This design was run with modified .lib files in place of the original ASAP7 PDK's. Gate delays, capacitances and power were changed (see the excerpt below), so these are not the results of the original ASAP7. The PDK's .lef, .gds and wire RC files are unchanged.

`src/rtl/starter_byte_packer_if.sv`:
```
// starter_byte_packer_if
//   Groups the byte-stream input and the word-stream output of the packer.
//   slave  : packer side (consumes data/valid/flush, produces the word stream)
//   master : upstream/downstream side (drives bytes and out_ready)
//   Signals:
//     data[7:0], valid, flush         byte stream in, no backpressure
//     out_data[31:0], out_bytes[2:0]  head word and its count of valid bytes
//     out_valid, out_ready            word handshake
//     level[LVL_W-1:0], overflow      occupancy and sticky drop flag
interface starter_byte_packer_if #(
  parameter int FIFO_DEPTH = 8,
  parameter int LVL_W      = $clog2(FIFO_DEPTH) + 1
);
  logic [7:0]       data;
  logic             valid;
  logic             flush;
  logic [31:0]      out_data;
  logic [2:0]       out_bytes;
  logic             out_valid;
  logic             out_ready;
  logic [LVL_W-1:0] level;
  logic             overflow;

  modport master (
    output data, valid, flush, out_ready,
    input  out_data, out_bytes, out_valid, level, overflow
  );

  modport slave (
    input  data, valid, flush, out_ready,
    output out_data, out_bytes, out_valid, level, overflow
  );
endinterface

```
`src/rtl/starter_byte_packer.sv`:
```
// starter_byte_packer
//   Packs an 8-bit byte stream little-endian into 32-bit words (first byte in
//   bits [7:0]), buffers them in a first-word-fall-through FIFO and offers
//   them on a valid/ready handshake. flush closes a partial word; overflow is
//   a sticky flag set whenever a completed word finds the FIFO full with no
//   pop in the same cycle.
//   Ports:
//     clk  rising-edge clock
//     rst  asynchronous, active-low reset
//     bus  starter_byte_packer_if.slave (byte stream in, word stream out)
module starter_byte_packer #(
  parameter int FIFO_DEPTH = 8,
  parameter int LVL_W      = $clog2(FIFO_DEPTH) + 1
) (
  input  logic                   clk,
  input  logic                   rst,
  starter_byte_packer_if.slave   bus
);

  localparam int PTR_W = $clog2(FIFO_DEPTH);

  // ---------------------------------------------------------------------------
  // Byte assembly
  // ---------------------------------------------------------------------------
  logic [23:0] acc_reg, acc_next;
  logic [1:0]  idx_reg, idx_next;
  logic [31:0] acc_ext;
  logic [31:0] merged;
  logic        close;
  logic [2:0]  word_bytes;

  assign acc_ext = {8'h00, acc_reg};

  // merged is the pending bytes with the incoming byte dropped into lane idx.
  // It serves both as the next accumulator and as the word to push, so the
  // flush-with-byte and 4th-byte cases need no separate datapath.
  genvar gi;
  generate
    for (gi = 0; gi < 4; gi++) begin : g_lane
      assign merged[8*gi +: 8] = (bus.valid && (idx_reg == 2'(gi))) ? bus.data
                                                                     : acc_ext[8*gi +: 8];
    end
  endgenerate

  // A word closes on the 4th byte, or on flush when at least one byte
  // (pending or arriving now) exists; an empty word is never produced.
  assign close      = bus.valid ? ((idx_reg == 2'd3) || bus.flush)
                                : (bus.flush && (idx_reg != 2'd0));
  assign word_bytes = {1'b0, idx_reg} + {2'b00, bus.valid};

  always_comb begin
    acc_next = acc_reg;
    idx_next = idx_reg;
    if (close) begin
      acc_next = '0;
      idx_next = '0;
    end else if (bus.valid) begin
      acc_next = merged[23:0];
      idx_next = idx_reg + 2'd1;
    end
  end

  // ---------------------------------------------------------------------------
  // Word FIFO
  // ---------------------------------------------------------------------------
  // Entry layout: {bytes[2:0], word[31:0]}
  logic [34:0]      mem [FIFO_DEPTH];
  logic [34:0]      head;
  logic [PTR_W-1:0] wr_ptr_reg, wr_ptr_next;
  logic [PTR_W-1:0] rd_ptr_reg, rd_ptr_next;
  logic [LVL_W-1:0] level_reg, level_next;
  logic             overflow_reg, overflow_next;
  logic             empty, full, pop, wr_en, drop;

  assign empty = (level_reg == '0);
  assign full  = (level_reg == LVL_W'(FIFO_DEPTH));
  assign pop   = !empty && bus.out_ready;
  // A simultaneous pop frees a slot, so a push into a full FIFO still lands.
  assign wr_en = close && (!full || pop);
  assign drop  = close && full && !pop;

  always_comb begin
    wr_ptr_next   = wr_ptr_reg;
    rd_ptr_next   = rd_ptr_reg;
    level_next    = level_reg;
    overflow_next = overflow_reg | drop;
    if (wr_en) wr_ptr_next = wr_ptr_reg + PTR_W'(1);
    if (pop)   rd_ptr_next = rd_ptr_reg + PTR_W'(1);
    case ({wr_en, pop})
      2'b10:   level_next = level_reg + LVL_W'(1);
      2'b01:   level_next = level_reg - LVL_W'(1);
      default: level_next = level_reg;
    endcase
  end

  always_ff @(posedge clk or negedge rst) begin
    if (!rst) begin
      acc_reg      <= '0;
      idx_reg      <= '0;
      wr_ptr_reg   <= '0;
      rd_ptr_reg   <= '0;
      level_reg    <= '0;
      overflow_reg <= 1'b0;
    end else begin
      acc_reg      <= acc_next;
      idx_reg      <= idx_next;
      wr_ptr_reg   <= wr_ptr_next;
      rd_ptr_reg   <= rd_ptr_next;
      level_reg    <= level_next;
      overflow_reg <= overflow_next;
    end
  end

  // Storage needs no reset: every read is masked by level, so stale entries
  // are never visible.
  always_ff @(posedge clk) begin
    if (wr_en) mem[wr_ptr_reg] <= {word_bytes, merged};
  end

  // Head is read combinationally so a word written at edge N is presented in
  // cycle N+1 (fall-through).
  assign head          = mem[rd_ptr_reg];
  assign bus.out_data  = empty ? 32'h0 : head[31:0];
  assign bus.out_bytes = empty ? 3'd0  : head[34:32];
  assign bus.out_valid = !empty;
  assign bus.level     = level_reg;
  assign bus.overflow  = overflow_reg;

endmodule

```
`src/flat_wrapper.sv`:
```
// flat-port wrapper written by rule: the top's interface ports become plain ports
module starter_byte_packer_flat 
#(
  parameter int FIFO_DEPTH = 8,
  parameter int LVL_W      = $clog2(FIFO_DEPTH) + 1
)
  (clk, rst, bus_data, bus_valid, bus_flush, bus_out_ready, bus_out_data, bus_out_bytes, bus_out_valid, bus_level, bus_overflow);
  starter_byte_packer_if #(.FIFO_DEPTH(FIFO_DEPTH), .LVL_W(LVL_W)) bus_i ();
  input  logic clk;
  input  logic rst;
  input wire logic [$bits(bus_i.data)-1:0] bus_data;
  input wire logic [$bits(bus_i.valid)-1:0] bus_valid;
  input wire logic [$bits(bus_i.flush)-1:0] bus_flush;
  input wire logic [$bits(bus_i.out_ready)-1:0] bus_out_ready;
  output wire logic [$bits(bus_i.out_data)-1:0] bus_out_data;
  output wire logic [$bits(bus_i.out_bytes)-1:0] bus_out_bytes;
  output wire logic [$bits(bus_i.out_valid)-1:0] bus_out_valid;
  output wire logic [$bits(bus_i.level)-1:0] bus_level;
  output wire logic [$bits(bus_i.overflow)-1:0] bus_overflow;
  assign bus_i.data = bus_data;
  assign bus_i.valid = bus_valid;
  assign bus_i.flush = bus_flush;
  assign bus_i.out_ready = bus_out_ready;
  assign bus_out_data = bus_i.out_data;
  assign bus_out_bytes = bus_i.out_bytes;
  assign bus_out_valid = bus_i.out_valid;
  assign bus_level = bus_i.level;
  assign bus_overflow = bus_i.overflow;
  starter_byte_packer #(.FIFO_DEPTH(FIFO_DEPTH), .LVL_W(LVL_W)) u_core (.clk(clk), .rst(rst), .bus(bus_i));
endmodule
```
`config.mk`:
```
export PLATFORM = asap7
export DESIGN_NAME = starter_byte_packer_flat
export DESIGN_NICKNAME = d
export VERILOG_FILES = /design/src/rtl/starter_byte_packer_if.sv /design/src/rtl/starter_byte_packer.sv /design/src/flat_wrapper.sv
export SDC_FILE = /design/constraint.sdc
export NUM_CORES = 1
export LEC_CHECK = 0
export BUFFER_PORTS_ARGS = -buffer_cell BUFx2_ASAP7_75t_R
export CORE_AREA = 2 2 28.3 28.5
export CORNER = WC
export DETAILED_ROUTE_END_ITERATION = 8
export DIE_AREA = 0 0 30.3 30.5
export HOLD_SLACK_MARGIN = 3.0
export PLACE_DENSITY = 0.51
export SYNTH_ARGS = -nofsm -noshare
export SYNTH_HDL_FRONTEND = slang
export SYNTH_SLANG_ARGS = --single-unit
export TNS_END_PERCENT = 30
export WC_NLDM_LIB_FILES = /design/modified/asap7sc7p5t_AO_RVT_SS_nldm_211120.lib /design/modified/asap7sc7p5t_INVBUF_RVT_SS_nldm_220122.lib /design/modified/asap7sc7p5t_OA_RVT_SS_nldm_211120.lib /design/modified/asap7sc7p5t_SIMPLE_RVT_SS_nldm_211120.lib /design/modified/asap7sc7p5t_SEQ_RVT_SS_nldm_220123.lib
```
`constraint.sdc`:
```
# times in ps, capacitances in fF
create_clock -name clk -period 1640 [get_ports clk]
set_input_delay 328 -clock clk [delete_from_list [all_inputs] [get_ports clk]]
set_output_delay 328 -clock clk [all_outputs]
set_load 2 [all_outputs]
```
`asap7_excerpts/config.mk`:
```
# Excerpt of asap7/config.mk
# A value set with ?= is a default, which the design's own settings replace.
export DONT_USE_CELLS          = *x1p*_ASAP7* *xp*_ASAP7*
export DONT_USE_CELLS          += SDF* ICG*
export IO_PLACER_H             ?= M4
export IO_PLACER_V             ?= M5
export MIN_ROUTING_LAYER       ?= M2
export MIN_CLK_ROUTING_LAYER   ?= M4
export MAX_ROUTING_LAYER       ?= M7
```
`asap7_excerpts/tech.lef`:
```
# Excerpt of asap7/lef/asap7_tech_1x_201209.lef
LAYER M2
  TYPE ROUTING ;
  DIRECTION HORIZONTAL ;
  WIDTH 0.018 ;
  PITCH 0.045 0.036 ;
END M2
LAYER M3
  TYPE ROUTING ;
  DIRECTION VERTICAL ;
  PITCH 0.036 ;
  WIDTH 0.018 ;
END M3
LAYER M4
  TYPE ROUTING ;
  DIRECTION HORIZONTAL ;
  PITCH 0.048 ;
  WIDTH 0.024 ;
END M4
LAYER M5
  TYPE ROUTING ;
  DIRECTION VERTICAL ;
  PITCH 0.048 ;
  WIDTH 0.024 ;
END M5
LAYER M6
  TYPE ROUTING ;
  DIRECTION HORIZONTAL ;
  PITCH 0.064 ;
  WIDTH 0.032 ;
END M6
LAYER M7
  TYPE ROUTING ;
  DIRECTION VERTICAL ;
  PITCH 0.064 ;
  WIDTH 0.032 ;
  TYPE ROUTING ;
  DIRECTION VERTICAL ;
END M7
# Excerpt of asap7/lef/asap7sc7p5t_28_R_1x_220121a.lef
SITE asap7sc7p5t
  CLASS CORE ;
  SIZE 0.054 BY 0.270 ;
END asap7sc7p5t
```
`asap7_excerpts/setRC.tcl`:
```
# Excerpt of asap7/setRC.tcl
# Resistance in kohm and capacitance in fF, per um of wire. Final timing uses extracted values instead.
set_layer_rc -layer M2 -resistance 4.62311E-02 -capacitance 1.84542E-01
set_layer_rc -layer M3 -resistance 3.63251E-02 -capacitance 1.53955E-01
set_layer_rc -layer M4 -resistance 2.03083E-02 -capacitance 1.89434E-01
set_layer_rc -layer M5 -resistance 1.93005E-02 -capacitance 1.71593E-01
set_layer_rc -layer M6 -resistance 1.18619E-02 -capacitance 1.76146E-01
set_layer_rc -layer M7 -resistance 1.25311E-02 -capacitance 1.47030E-01
set_wire_rc -signal -resistance 3.23151E-02 -capacitance 1.73323E-01
set_wire_rc -clock -resistance 5.13971E-02 -capacitance 1.44549E-01
```
`asap7_excerpts/modified/cells.lib`:
```
/* Modified .lib (not the original ASAP7 values) */
/* Excerpt of the modified library that the flow read. Cells: for some kinds of gate, the type with
   the most instances after synthesis of run 1. It also covers part of the worst setup path after
   layout of run 1. Some of that path's arcs have their delay table, with only the index points near
   the path's slews and loads. Where several tables fit an arc's edges, the slowest sets its delay;
   tables that set no delay on this path are left out. The other tables are samples, cut to their
   first index points. Units and nominal conditions, the same in each file, are given once. Other
   cells, attributes and tables are omitted. */
/* /design/modified/asap7sc7p5t_AO_RVT_SS_nldm_211120.lib (modified) */
library (asap7sc7p5t_AO_RVT_SS_nldm_211120) {
  delay_model : table_lookup;
  capacitive_load_unit (1,ff);
  leakage_power_unit : "1pW";
  time_unit : "1ps";
  voltage_unit : "1V";
  nom_voltage : 0.63;
  lu_table_template (delay_template_7x7_x1) {
    variable_1 : input_net_transition;
    variable_2 : total_output_net_capacitance;
  }
  power_lut_template (power_template_7x7_x1) {
    variable_1 : input_transition_time;
    variable_2 : total_output_net_capacitance;
  }
  cell (AOI21x1_ASAP7_75t_R) {
    area : 0.11664;
    leakage_power () {
      value : 2695.07;
    }
    pin (Y) {
      direction : output;
      function : "(!A1 * !B) + (!A2 * !B)";
      timing () {
        related_pin : "A1";
        timing_sense : negative_unate;
        timing_type : combinational;
        cell_rise (delay_template_7x7_x1) {
          index_1 ("5, 10");
          index_2 ("0.36, 0.72, 1.44");
          values ( \
            "11.5627, 13.9226, 18.4664", \
            "12.7041, 15.0811, 19.6907" \
          );
        }
      }
      internal_power () {
        related_pin : "B";
        when : "(!A1 * !A2)";
        rise_power (power_template_7x7_x1) {
          index_1 ("5, 10, 20");
          index_2 ("0.36, 0.72, 1.44");
          values ( \
            "0.198645, 0.201078, 0.203444", \
            "0.195222, 0.196512, 0.19986", \
            "0.191271, 0.192541, 0.19402" \
          );
        }
      }
    }
    pin (A1) {
      direction : input;
      capacitance : 1.03974;
    }
    pin (A2) {
      direction : input;
      capacitance : 0.894206;
    }
    pin (B) {
      direction : input;
      capacitance : 1.07701;
    }
  }
}
/* /design/modified/asap7sc7p5t_INVBUF_RVT_SS_nldm_220122.lib (modified) */
library (asap7sc7p5t_INVBUF_RVT_SS_nldm_211120) {
  lu_table_template (delay_template_7x7_x1) {
    variable_1 : input_net_transition;
    variable_2 : total_output_net_capacitance;
  }
  cell (BUFx2_ASAP7_75t_R) {
    area : 0.0729;
    leakage_power () {
      value : 3545.49;
    }
    pin (Y) {
      direction : output;
      function : "A";
      timing () {
        related_pin : "A";
        timing_sense : positive_unate;
        timing_type : combinational;
        cell_fall (delay_template_7x7_x1) {
          index_1 ("5, 10, 20, 40");
          index_2 ("1.44, 2.88");
          values ( \
            "34.3358, 40.0983", \
            "36.3843, 42.1283", \
            "40.8684, 46.6327", \
            "49.5866, 55.3604" \
          );
        }
      }
    }
    pin (A) {
      direction : input;
      capacitance : 0.61793;
    }
  }
  cell (INVx1_ASAP7_75t_R) {
    area : 0.04374;
    leakage_power () {
      value : 1018.31;
    }
    pin (Y) {
      direction : output;
      function : "!A";
      timing () {
        related_pin : "A";
        timing_sense : negative_unate;
        timing_type : combinational;
        cell_rise (delay_template_7x7_x1) {
          index_1 ("5, 10");
          index_2 ("0.72, 1.44, 2.88");
          values ( \
            "12.8175, 18.8641, 30.8035", \
            "15.1001, 21.1884, 33.1415" \
          );
        }
      }
    }
    pin (A) {
      direction : input;
      capacitance : 0.578766;
    }
  }
}
/* /design/modified/asap7sc7p5t_OA_RVT_SS_nldm_211120.lib (modified) */
library (asap7sc7p5t_OA_RVT_SS_nldm_211120) {
  lu_table_template (delay_template_7x7_x1) {
    variable_1 : input_net_transition;
    variable_2 : total_output_net_capacitance;
  }
  cell (OA211x2_ASAP7_75t_R) {
    area : 0.11664;
    leakage_power () {
      value : 2514.09;
    }
    pin (Y) {
      direction : output;
      function : "(A1 * B * C) + (A2 * B * C)";
      timing () {
        related_pin : "B";
        timing_sense : positive_unate;
        timing_type : combinational;
        when : "(A1 * A2 * C)";
        cell_fall (delay_template_7x7_x1) {
          index_1 ("40, 80");
          index_2 ("1.44, 2.88");
          values ( \
            "74.9312, 82.1447", \
            "92.5648, 99.5876" \
          );
        }
      }
    }
    pin (A1) {
      direction : input;
      capacitance : 0.552072;
    }
    pin (A2) {
      direction : input;
      capacitance : 0.587312;
    }
    pin (B) {
      direction : input;
      capacitance : 0.445229;
    }
    pin (C) {
      direction : input;
      capacitance : 0.45769;
    }
  }
}
/* /design/modified/asap7sc7p5t_SIMPLE_RVT_SS_nldm_211120.lib (modified) */
library (asap7sc7p5t_SIMPLE_RVT_SS_nldm_211120) {
  lu_table_template (delay_template_7x7_x1) {
    variable_1 : input_net_transition;
    variable_2 : total_output_net_capacitance;
  }
  power_lut_template (power_template_7x7_x1) {
    variable_1 : input_transition_time;
    variable_2 : total_output_net_capacitance;
  }
  cell (AND3x1_ASAP7_75t_R) {
    area : 0.08748;
    pin (Y) {
      direction : output;
      function : "(A * B * C)";
      timing () {
        related_pin : "C";
        timing_sense : positive_unate;
        timing_type : combinational;
        cell_fall (delay_template_7x7_x1) {
          index_1 ("20, 40");
          index_2 ("0.72, 1.44");
          values ( \
            "28.3845, 32.5699", \
            "35.109, 39.3262" \
          );
        }
      }
    }
    pin (A) {
      direction : input;
      capacitance : 0.532208;
    }
    pin (B) {
      direction : input;
      capacitance : 0.495799;
    }
    pin (C) {
      direction : input;
      capacitance : 0.495033;
    }
  }
  cell (AND4x1_ASAP7_75t_R) {
    area : 0.10206;
    leakage_power () {
      value : 1383.4;
    }
    pin (Y) {
      direction : output;
      function : "(A * B * C * D)";
      internal_power () {
        related_pin : "D";
        rise_power (power_template_7x7_x1) {
          index_1 ("5, 10, 20");
          index_2 ("0.72, 1.44, 2.88");
          values ( \
            "0.0843869, 0.0867224, 0.0897623", \
            "0.0824834, 0.0845988, 0.0876894", \
            "0.079626, 0.0817745, 0.0847648" \
          );
        }
      }
    }
    pin (A) {
      direction : input;
      capacitance : 0.536469;
    }
    pin (B) {
      direction : input;
      capacitance : 0.495613;
    }
    pin (C) {
      direction : input;
      capacitance : 0.49209;
    }
    pin (D) {
      direction : input;
      capacitance : 0.510687;
    }
  }
  cell (FAx1_ASAP7_75t_R) {
    area : 0.20412;
    leakage_power () {
      value : 3477.62;
    }
    pin (CON) {
      direction : output;
      function : "(!A * !B) + (!A * !CI) + (!B * !CI)";
      timing () {
        related_pin : "A";
        timing_sense : negative_unate;
        timing_type : combinational;
        cell_rise (delay_template_7x7_x1) {
          index_1 ("5, 10, 20");
          index_2 ("0.72, 1.44");
          values ( \
            "26.1217, 34.4783", \
            "27.6475, 36.0297", \
            "30.3428, 38.7547" \
          );
        }
      }
    }
    pin (SN) {
      direction : output;
      function : "(A * B * !CI) + (A * !B * CI) + (!A * B * CI) + (!A * !B * !CI)";
    }
    pin (A) {
      direction : input;
      capacitance : 2.20266;
    }
    pin (B) {
      direction : input;
      capacitance : 2.4101;
    }
    pin (CI) {
      direction : input;
      capacitance : 1.82889;
    }
  }
  cell (NAND2x1_ASAP7_75t_R) {
    area : 0.08748;
    leakage_power () {
      value : 1091.29;
    }
    pin (Y) {
      direction : output;
      function : "(!A) + (!B)";
      timing () {
        related_pin : "A";
        timing_sense : negative_unate;
        timing_type : combinational;
        cell_fall (delay_template_7x7_x1) {
          index_1 ("160, 320");
          index_2 ("0.72, 1.44, 2.88");
          values ( \
            "38.9738, 49.4606, 65.7655", \
            "45.4662, 60.7519, 84.1543" \
          );
        }
      }
    }
    pin (A) {
      direction : input;
      capacitance : 1.27636;
    }
    pin (B) {
      direction : input;
      capacitance : 1.27573;
    }
  }
  cell (NOR2x1_ASAP7_75t_R) {
    area : 0.08748;
    leakage_power () {
      value : 1717.71;
    }
    pin (Y) {
      direction : output;
      function : "(!A * !B)";
      timing () {
        related_pin : "A";
        timing_sense : negative_unate;
        timing_type : combinational;
        cell_rise (delay_template_7x7_x1) {
          index_1 ("5, 10");
          index_2 ("0.72, 1.44, 2.88");
          values ( \
            "13.3869, 17.851, 26.6818", \
            "14.9537, 19.4509, 28.318" \
          );
        }
      }
    }
    pin (A) {
      direction : input;
      capacitance : 1.18466;
    }
    pin (B) {
      direction : input;
      capacitance : 1.20412;
    }
  }
  cell (OR3x1_ASAP7_75t_R) {
    area : 0.08748;
    leakage_power () {
      value : 1418.05;
    }
    pin (Y) {
      direction : output;
      function : "(A) + (B) + (C)";
      timing () {
        related_pin : "C";
        timing_sense : positive_unate;
        timing_type : combinational;
        cell_fall (delay_template_7x7_x1) {
          index_1 ("20, 40, 80");
          index_2 ("0.72, 1.44, 2.88");
          values ( \
            "53.2333, 59.5824, 69.9651", \
            "57.4557, 63.7973, 74.1445", \
            "64.2408, 70.8305, 81.4294" \
          );
        }
      }
    }
    pin (A) {
      direction : input;
      capacitance : 0.664507;
    }
    pin (B) {
      direction : input;
      capacitance : 0.618193;
    }
    pin (C) {
      direction : input;
      capacitance : 0.618823;
    }
  }
  cell (TIEHIx1_ASAP7_75t_R) {
    area : 0.04374;
    leakage_power () {
      value : 1.27523;
    }
    pin (H) {
      direction : output;
      function : "1";
    }
  }
  cell (XNOR2x2_ASAP7_75t_R) {
    area : 0.16038;
    leakage_power () {
      value : 3739.15;
    }
    pin (Y) {
      direction : output;
      function : "(A * B) + (!A * !B)";
      timing () {
        related_pin : "A";
        timing_sense : positive_unate;
        timing_type : combinational;
        when : "B";
        cell_rise (delay_template_7x7_x1) {
          index_1 ("5, 10");
          index_2 ("1.44, 2.88");
          values ( \
            "32.5482, 38.5549", \
            "33.8989, 39.9078" \
          );
        }
      }
    }
    pin (A) {
      direction : input;
      capacitance : 0.965344;
    }
    pin (B) {
      direction : input;
      capacitance : 0.918906;
    }
  }
}
/* /design/modified/asap7sc7p5t_SEQ_RVT_SS_nldm_220123.lib (modified) */
library (asap7sc7p5t_SEQ_RVT_SS_nldm_220123) {
  lu_table_template (delay_template_7x7) {
    variable_1 : input_net_transition;
    variable_2 : total_output_net_capacitance;
  }
  power_lut_template (passive_power_template_7x1) {
    variable_1 : input_transition_time;
  }
  cell (DFFASRHQNx1_ASAP7_75t_R) {
    area : 0.37908;
    pin (QN) {
      direction : output;
      function : "IQN";
      timing () {
        related_pin : "CLK";
        timing_sense : non_unate;
        timing_type : rising_edge;
        cell_rise (delay_template_7x7) {
          index_1 ("20, 40, 80");
          index_2 ("5.76, 11.52, 23.04");
          values ( \
            "152.401, 199.727, 290.312", \
            "160.852, 208.254, 298.944", \
            "174.153, 221.542, 312.214" \
          );
        }
      }
    }
    pin (CLK) {
      direction : input;
      capacitance : 0.407943;
    }
    pin (D) {
      direction : input;
      capacitance : 0.496142;
    }
    pin (RESETN) {
      direction : input;
      capacitance : 0.661783;
    }
    pin (SETN) {
      direction : input;
      capacitance : 0.964825;
    }
    ff (IQN,IQNN) {
      clear : "!SETN";
      clocked_on : "CLK";
      next_state : "!D";
      preset : "!RESETN";
    }
  }
  cell (DFFHQNx1_ASAP7_75t_R) {
    area : 0.2916;
    leakage_power () {
      value : 4155.68;
    }
    pin (QN) {
      direction : output;
      function : "IQN";
    }
    pin (CLK) {
      direction : input;
      capacitance : 0.41984;
      internal_power () {
        when : "(!D * !QN)";
        fall_power (passive_power_template_7x1) {
          index_1 ("5, 10, 20");
          values ( \
            "0.541562, 0.539039, 0.534122" \
          );
        }
      }
    }
    pin (D) {
      direction : input;
      capacitance : 0.493242;
    }
    ff (IQN,IQNN) {
      clocked_on : "CLK";
      next_state : "!D";
    }
  }
}
```
# results with the modified .lib
* The excerpt's cells in the synthesized netlist of run 1
** Cells by type
- AND4x1 :: count 288, total area 29.393 um^2
- DFFHQNx1 :: count 280, total area 81.648 um^2
- AOI21x1 :: count 278, total area 32.426 um^2
- BUFx2 :: count 172, total area 12.539 um^2
- INVx1 :: count 162, total area 7.086 um^2
- NAND2x1 :: count 150, total area 13.122 um^2
- OA211x2 :: count 141, total area 16.446 um^2
- OR3x1 :: count 75, total area 6.561 um^2
- AND3x1 :: count 46, total area 4.024 um^2
- DFFASRHQNx1 :: count 37, total area 14.026 um^2
- NOR2x1 :: count 17, total area 1.487 um^2
- XNOR2x2 :: count 6, total area 0.962 um^2
- FAx1 :: count 1, total area 0.204 um^2
- TIEHIx1 :: count 1, total area 0.044 um^2
- types not in the excerpt (18) :: count 141, total area 18.590 um^2
- total :: count 1795, total area 238.558 um^2

* Worst setup path after layout of run 1, arc by arc
With extracted wires. A load is pins plus wire; the timer also models wire resistance, so a delay can differ from the table's value at that load.
** Launch
- Path kind :: register -> output
- Clock arrival at the launching flip-flop :: 170.3 ps
** Arcs
- DFFASRHQNx1 :: pins CLK->QN, edge in and out rise->rise, wire delay to the input 0.0 ps, input transition 28.9 ps, fanout 6, load 6.56 fF, cell delay 162.6 ps
- BUFx10 :: pins A->Y, edge in and out rise->rise, wire delay to the input 0.3 ps, input transition 139.5 ps, fanout 85, load 94.01 fF, cell delay 131.9 ps
- BUFx5 :: pins A->Y, edge in and out rise->rise, wire delay to the input 23.5 ps, input transition 216.8 ps, fanout 56, load 56.90 fF, cell delay 172.7 ps
- NAND2x1 :: pins A->Y, edge in and out rise->fall, wire delay to the input 37.6 ps, input transition 260.8 ps, fanout 1, load 0.52 fF, cell delay 39.2 ps
- OA211x2 :: pins B->Y, edge in and out fall->fall, wire delay to the input 0.0 ps, input transition 53.3 ps, fanout 1, load 0.69 fF, cell delay 77.1 ps
- OR3x1 :: pins C->Y, edge in and out fall->fall, wire delay to the input 0.0 ps, input transition 29.3 ps, fanout 1, load 1.48 fF, cell delay 61.8 ps
- AND3x1 :: pins C->Y, edge in and out fall->fall, wire delay to the input 0.3 ps, input transition 34.0 ps, fanout 1, load 0.89 fF, cell delay 34.0 ps
- BUFx2 :: pins A->Y, edge in and out fall->fall, wire delay to the input 0.1 ps, input transition 19.8 ps, fanout 1, load 2.28 fF, cell delay 44.0 ps
** End of the path
- Arrival time :: 955.7 ps
- Data required time :: 1312.0 ps
- Slack :: 356.3 ps

# results with the modified .lib
==> results of run 1 <==
how the worst max path moves through the flow:
stage,start,endpoint,slack [ps],depth (start not counted)
6_report,u_core.rd_ptr_reg[0]$_DFFE_PN0P_,bus_out_data[19],356,7
5_1_grt,u_core.rd_ptr_reg[0]$_DFFE_PN0P_,bus_out_data[19],321,7
4_1_cts,u_core.rd_ptr_reg[0]$_DFFE_PN0P_,bus_out_bytes[1],368,7
3_5_place_dp,u_core.rd_ptr_reg[0]$_DFFE_PN0P_,bus_out_bytes[1],555,7
3_3_place_gp,u_core.rd_ptr_reg[0]$_DFFE_PN0P_,bus_out_bytes[1],565,7
2_1_floorplan,u_core.rd_ptr_reg[0]$_DFFE_PN0P_,bus_out_data[29],833,7
metal layers:
layer | track usage (%) | vias to the layer above | wire [µm] | share of wire (%)
M6 | 0 | 0 | 0 | 0
M4 | 1.85 | 97 | 563 | 9.0
M5 | 0.963 | 0 | 94 | 1.5
M7 | 0 | - | 0 | 0
M3 | 15.5 | 922 | 3000 | 48
M2 | 19.6 | 9734 | 2620 | 42
M1 | - | 6226 | - | -
power by group through the flow:
stage | Sequential [mW] | Combinational, mW | Clock, mW
final | 0.475 | 0.452 | 0.122
after CTS | 0.476 | 0.456 | 0.124
after global routing | 0.481 | 0.477 | 0.129
after global placement | 0.484 | 0.452 | 0
after detailed placement | 0.485 | 0.456 | 0
after floorplan | 0.476 | 0.383 | 0
cell families after synthesis:
logic type,after synthesis
compound gates,495
xor+xnor,7
fa+ha+maj,1
buf+inv,382
flops,317
other cells,1
simple gates,592
cell usage in the layout (no fill, tap or decap), types with 24 or more instances in the layout:
cell	n
NAND2x1	150
AND4x1	288
OAI22x1	24
AOI21x1	278
TIEHIx1	37
BUFx2	68
AO21x1	36
OR3x1	75
DFFASRHQNx1	37
AND3x1	46
OA211x2	141
DFFHQNx1	280
INVx1	161
layout make-up:
cell class / instances / area, µm²
Fill cell: 3260 / 445
Multi-Input combinational cell: 1095 / 115
Sequential cell: 317 / 95.7
Timing Repair Buffer: 91 / 7.70
Inverter: 164 / 7.36
Tap cell: 243 / 7.09
Clock buffer: 24 / 6.47
Tie cell: 37 / 1.62
Clock inverter: 8 / 0.831
per-stage QoR:
step                utilization, %  power (mW)  hold WS (ps)  cells  instance area (µm²)
global route                  35.2        1.09          92.8   1979                  242
floorplan                        -       0.859          89.3   1831                  240
global placement              34.1       0.936          90.8   1947                  235
CTS                           35.2        1.06          91.9   1979                  242
detailed placement            34.1       0.940          91.7   1947                  235
finish                        35.2        1.05          90.9   1979                  242
==> flow_metrics.py, run 1 <==
metrics = {
    "min_path": {
        "hold_class": "flip-flop to flip-flop",
        "hp-start": "u_core.mem[5][3]$_DFFE_PP_",
        "min_path_cells": 1,
        "min_to": "u_core.mem[5][3]$_DFFE_PP_",
    },
    "placed_design": {
        "hpwl_mm": 3.58,
        "routabilityCongestion": 0.541,
        "io_buffers": 53,
        "post-place-ws_ps": 555,
    },
    "synth": {
        "ys_ff_latch": 317,
        "synth_common_cells": "AND4x1 (288), DFFHQNx1 (280), AOI21x1 (278)",
        "synth-xor-area-share_pct": 0.471,
        "yosys_warnings": 1,
        "synthDistinctLibCells": 32,
        "avgSynthCellArea_um2": 0.133,
        "synth_top_area_cell": "DFFHQNx1",
        "synth_area_leaders": "DFFHQNx1 (34%), AOI21x1 (14%), AND4x1 (12%)",
        "netlist.area_leader.share_pct": 34.2,
        "synth_comb_area_leader": "compound AO/OA/AOI/OAI gates",
        "yosysMostFrequentCell": "AND4x1",
        "async_flop_share_pct": 11.7,
        "synthAdderAreaFrac_pct": 0.0856,
        "synth_seq_area_share_pct": 40.1,
        "synthSimpleGateAreaFrac_pct": 23.7,
        "synth_cells": 1795,
        "synth_compound_area_share_pct": 24.0,
        "syn_area_um2": 239,
        "ys.flop_type": "DFFHQNx1",
    },
    "routing": {
        "drtIter0Drc": 437,
        "routed-via-count": 16979,
        "post-route-drc-count": 0,
        "avgRoutedWirePerCell_um": 3.17,
        "wl_mm": 6.27,
        "dr.pass1.iters": 4,
        "postRouteAntennaNets": 0,
        "post_drt_via_cell_ratio": 8.58,
    },
    "job": {
        "drv_cap": 0,
    },
    "final_layout": {
        "largest_register_ffs": 280,
        "final_layout_size_suffix_gt1_share_pct": 16.7,
        "final_nets": 1738,
        "antenna_cells": 0,
        "syn_to_final_growth_pct": 1.42,
    },
    "sta": {
        "setup_viol": 0,
        "fmax_mhz": 779,
        "fin_crit_sh_pct": 78.3,
        "worstMarginPinSlew_ps": 281,
        "relSlewSlack_pct": 12.1,
        "rsz0062_at_grt": "false",
        "post-route-min-period_ps": 1284,
        "slew_viol_final": 0,
        "fin_tns_setup_ps": 0,
        "skew_ps": 17.2,
        "setup_slack_ps": 356,
        "final_hold_viol_count": 0,
    },
    "cts": {
        "cts_sinks": 317,
        "clock_latency_ps": 171,
        "cts_buffers": 18,
        "cts-root-buf": "BUFx8",
        "ctsHoldBuffers": 0,
        "cts_tree": "built",
        "cts-htree-levels": 1,
        "cts_setup_buffers": 0,
        "cts.reportedPaths.clkPinSlew_ps": 31,
        "clockBufferDepth": 3,
        "cts_resized": 0,
    },
    "pwr": {
        "power.internal_mw": 0.666,
        "p_seq_share_pct": 45.3,
        "leakagePower_nw": 3330,
        "power.share.clock_pct": 11.7,
        "p_switching_mw": 0.380,
        "p_sw_share_pct": 36.2,
        "pwr-share-comb_pct": 43.0,
        "power.density_nw_per_um2": 4340,
        "ir_drop_v": 0.00120,
    },
    "critical_path": {
        "cp_max_fo": 85,
        "timing.rr.end": "u_core.mem[1][33]$_DFFE_PP_",
        "r2r_cells": 6,
        "crit_arrival_ps": 956,
        "r2r_start": "u_core.idx_reg[1]$_DFFE_PN0P_",
        "crit_family": "buffers and inverters",
        "worstSetupEndpointType": "output pin",
        "max_stage_delay_ps": 173,
        "ff2ff_setup_slack_ps": 793,
        "start_kind": "flip-flop",
        "cp_num_buf_inv": 3,
        "path_cells": "BUFx10 > BUFx5 > NAND2x1 > OA211x2 > OR3x1 > AND3x1 > BUFx2",
        "cp.required_ps": 1312,
        "path_class": "flip-flop to output pin",
        "crit_slowest_cell": "BUFx5",
    },
    "grt": {
        "first_global_vias": 14675,
        "grtUsageTotal_pct": 7.82,
        "grt.overflow.total": 0,
        "grt_start_max_net_pins": 113,
        "grt_pass1_wl_mm": 9.16,
    },
    "die": {
        "fp.dieH_um": 30.5,
        "rows": 97,
        "die-area_um2": 924,
        "num_io_pins": 54,
        "initial_core_util_pct": 34.7,
        "die_w_um": 30.3,
        "core-area_um2": 687,
    },
    "outcome": {
        "status": "completed",
    },
}
Power figures use the tool's default switching activity.
==> run 2, diff against run 1 <==
- clock period: 1640 -> 1310 ps (I/O delays scaled with it)
# results with the modified .lib
==> flow_metrics.py, run 2 (synthesized netlist as in run 1, its figures left out) <==
metrics = {
    "outcome": {
        "status": "completed",
    },
    "grt": {
        "grtUsageTotal_pct": 7.90,
        "busiest_layer": "M2",
        "m3_usage_pct": 15.9,
        "grt_pass1_wl_mm": 9.22,
        "grt_start_max_net_pins": 144,
        "first_global_vias": 14610,
        "use_m4_pct": 1.93,
        "grt.overflow.total": 0,
        "grt_util_m2_pct": 19.6,
    },
    "cts": {
        "cts_buffers": 18,
        "cts.reportedPaths.clkPinSlew_ps": 31,
        "cts_tree": "built",
        "clock_latency_ps": 172,
        "cts-htree-levels": 1,
        "cts_resized": 0,
        "ctsHoldBuffers": 0,
        "clockBufferDepth": 3,
        "cts-root-buf": "BUFx8",
        "cts_sinks": 317,
        "cts_setup_buffers": 0,
    },
    "die": {
        "die-area_um2": 924,
        "initial_core_util_pct": 34.7,
        "num_io_pins": 54,
        "core-area_um2": 687,
        "die_w_um": 30.3,
        "fp.dieH_um": 30.5,
        "rows": 97,
    },
    "final_layout": {
        "largest_register_ffs": 280,
        "syn_to_final_growth_pct": 1.86,
        "n_fill_cell": 3269,
        "final_common_cell": "AND4x1",
        "fin_area_um2": 243,
        "final_layout_size_suffix_gt1_share_pct": 16.7,
        "final_nets": 1741,
        "final_cell_mix": "AND4x1 (288), DFFHQNx1 (280), AOI21x1 (278)",
        "seqCellArea_um2": 95.7,
        "antenna_cells": 0,
        "multi_input_area_um2": 115,
    },
    "min_path": {
        "hp-start": "u_core.mem[5][29]$_DFFE_PP_",
        "min_to": "u_core.mem[5][29]$_DFFE_PP_",
        "min_path_cells": 1,
        "hold_class": "flip-flop to flip-flop",
    },
    "pwr": {
        "power.internal_mw": 0.837,
        "power.density_nw_per_um2": 5410,
        "p_seq_share_pct": 45.2,
        "ir_drop_v": 0.00152,
        "pwr-share-comb_pct": 43.2,
        "p_sw_share_pct": 36.1,
        "leakagePower_nw": 3390,
        "power.share.clock_pct": 11.6,
        "p_switching_mw": 0.475,
    },
    "critical_path": {
        "path_class": "flip-flop to output pin",
        "timing.rr.end": "u_core.mem[1][18]$_DFFE_PP_",
        "cp.required_ps": 1048,
        "cp_max_fo": 53,
        "ff2ff_setup_slack_ps": 493,
        "max_stage_delay_ps": 165,
        "crit_family": "buffers and inverters",
        "start_kind": "flip-flop",
        "crit_arrival_ps": 844,
        "r2r_start": "u_core.idx_reg[0]$_DFFE_PN0P_",
        "cp_num_buf_inv": 3,
        "r2r_cells": 8,
        "path_cells": "BUFx10 > BUFx24 > NAND2x1 > OA211x2 > OR3x1 > AND3x1 > BUFx2",
        "crit_slowest_cell": "DFFASRHQNx1",
        "worstSetupEndpointType": "output pin",
    },
    "job": {
        "drv_cap": 0,
    },
    "sta": {
        "fin_crit_sh_pct": 84.4,
        "skew_ps": 18.1,
        "fin_tns_setup_ps": 0,
        "post-route-min-period_ps": 1106,
        "setup_slack_ps": 204,
        "worstMarginPinSlew_ps": 292,
        "relSlewSlack_pct": 8.89,
        "setup_viol": 0,
        "whs_ps": 91.0,
        "fmax_mhz": 904,
        "final_hold_viol_count": 0,
        "rsz0062_at_grt": "false",
        "slew_viol_final": 0,
    },
    "routing": {
        "avgRoutedWirePerCell_um": 3.20,
        "post-route-drc-count": 0,
        "post_drt_via_cell_ratio": 8.64,
        "postRouteAntennaNets": 0,
        "wl_mm": 6.33,
        "drtIter0Drc": 351,
        "routed-via-count": 17114,
        "dr.pass1.iters": 4,
    },
    "placed_design": {
        "hpwl_mm": 3.55,
        "io_buffers": 53,
        "placed_cell_area_um2": 235,
        "post-place-ws_ps": 419,
        "routabilityCongestion": 0.538,
    },
}
## run 2: cell types whose count changed in the layout (fill, tap and decap cells not counted), moves of 2 or more
cell,before,now
BUFx10,2,5
BUFx6f,7,3
BUFx5,9,11
BUFx24,0,2
INVx4,4,0
## run 2: layout make-up
type | instances | area share, %
clock buffer | 25 | 2.69
clock inverter | 6 | 0.282
inverter | 164 | 3.03
multi-input combinational | 1095 | 47.4
sequential | 317 | 39.4
tap | 243 | 2.92
tie | 37 | 0.666
timing repair buffer | 94 | 3.63
## run 2: worst reg2reg max path: cells and delay by family (launching register included)
kind | cells | stage delay, ps
and+or+nand+nor | 1 | 99
DFF | 1 | 108
AOI/OAI and AO/OA | 3 | 101
buffers and inverters | 4 | 489
## run 2: layer usage
metal / share of wire, % / wire, µm / vias to the layer above
M3: 48 / 3050 / 949
M2: 41 / 2620 / 9854
M6: 0 / 0 / 0
M7: 0 / 0 / -
M5: 1.1 / 69 / 0
M1: - / - / 6232
M4: 9.3 / 590 / 79
## run 2: stage by stage
stage | power [mW] | util (%) | std cells
2_1_floorplan | 1.07 | - | 1831
3_3_place_gp | 1.17 | 34.2 | 1948
3_5_place_dp | 1.18 | 34.2 | 1948
4_1_cts | 1.32 | 35.2 | 1979
5_1_grt | 1.36 | 35.4 | 1981
6_report | 1.32 | 35.4 | 1981
## run 2: power groups by stage
| stage | Clock [mW] | Combinational, mW | Sequential, mW |
|---|---|---|---|
| 5_1_grt | 0.160 | 0.599 | 0.603 |
| 3_5_place_dp | 0 | 0.570 | 0.607 |
| 2_1_floorplan | 0 | 0.479 | 0.595 |
| 6_report | 0.152 | 0.568 | 0.595 |
| 3_3_place_gp | 0 | 0.567 | 0.605 |
| 4_1_cts | 0.154 | 0.571 | 0.596 |
## run 2: worst max-delay path by stage
stage / startpoint / end / slack [ps] / depth (start not counted)
CTS: u_core.rd_ptr_reg[1]$_DFFE_PN0P_ / bus_out_data[15] / 230 / 6
detailed placement: u_core.rd_ptr_reg[1]$_DFFE_PN0P_ / bus_out_data[15] / 419 / 6
floorplan: u_core.rd_ptr_reg[0]$_DFFE_PN0P_ / bus_out_data[29] / 569 / 7
finish: u_core.rd_ptr_reg[0]$_DFFE_PN0P_ / bus_out_data[20] / 204 / 7
global placement: u_core.rd_ptr_reg[1]$_DFFE_PN0P_ / bus_out_data[15] / 425 / 6
global route: u_core.rd_ptr_reg[0]$_DFFE_PN0P_ / bus_out_data[20] / 170 / 7
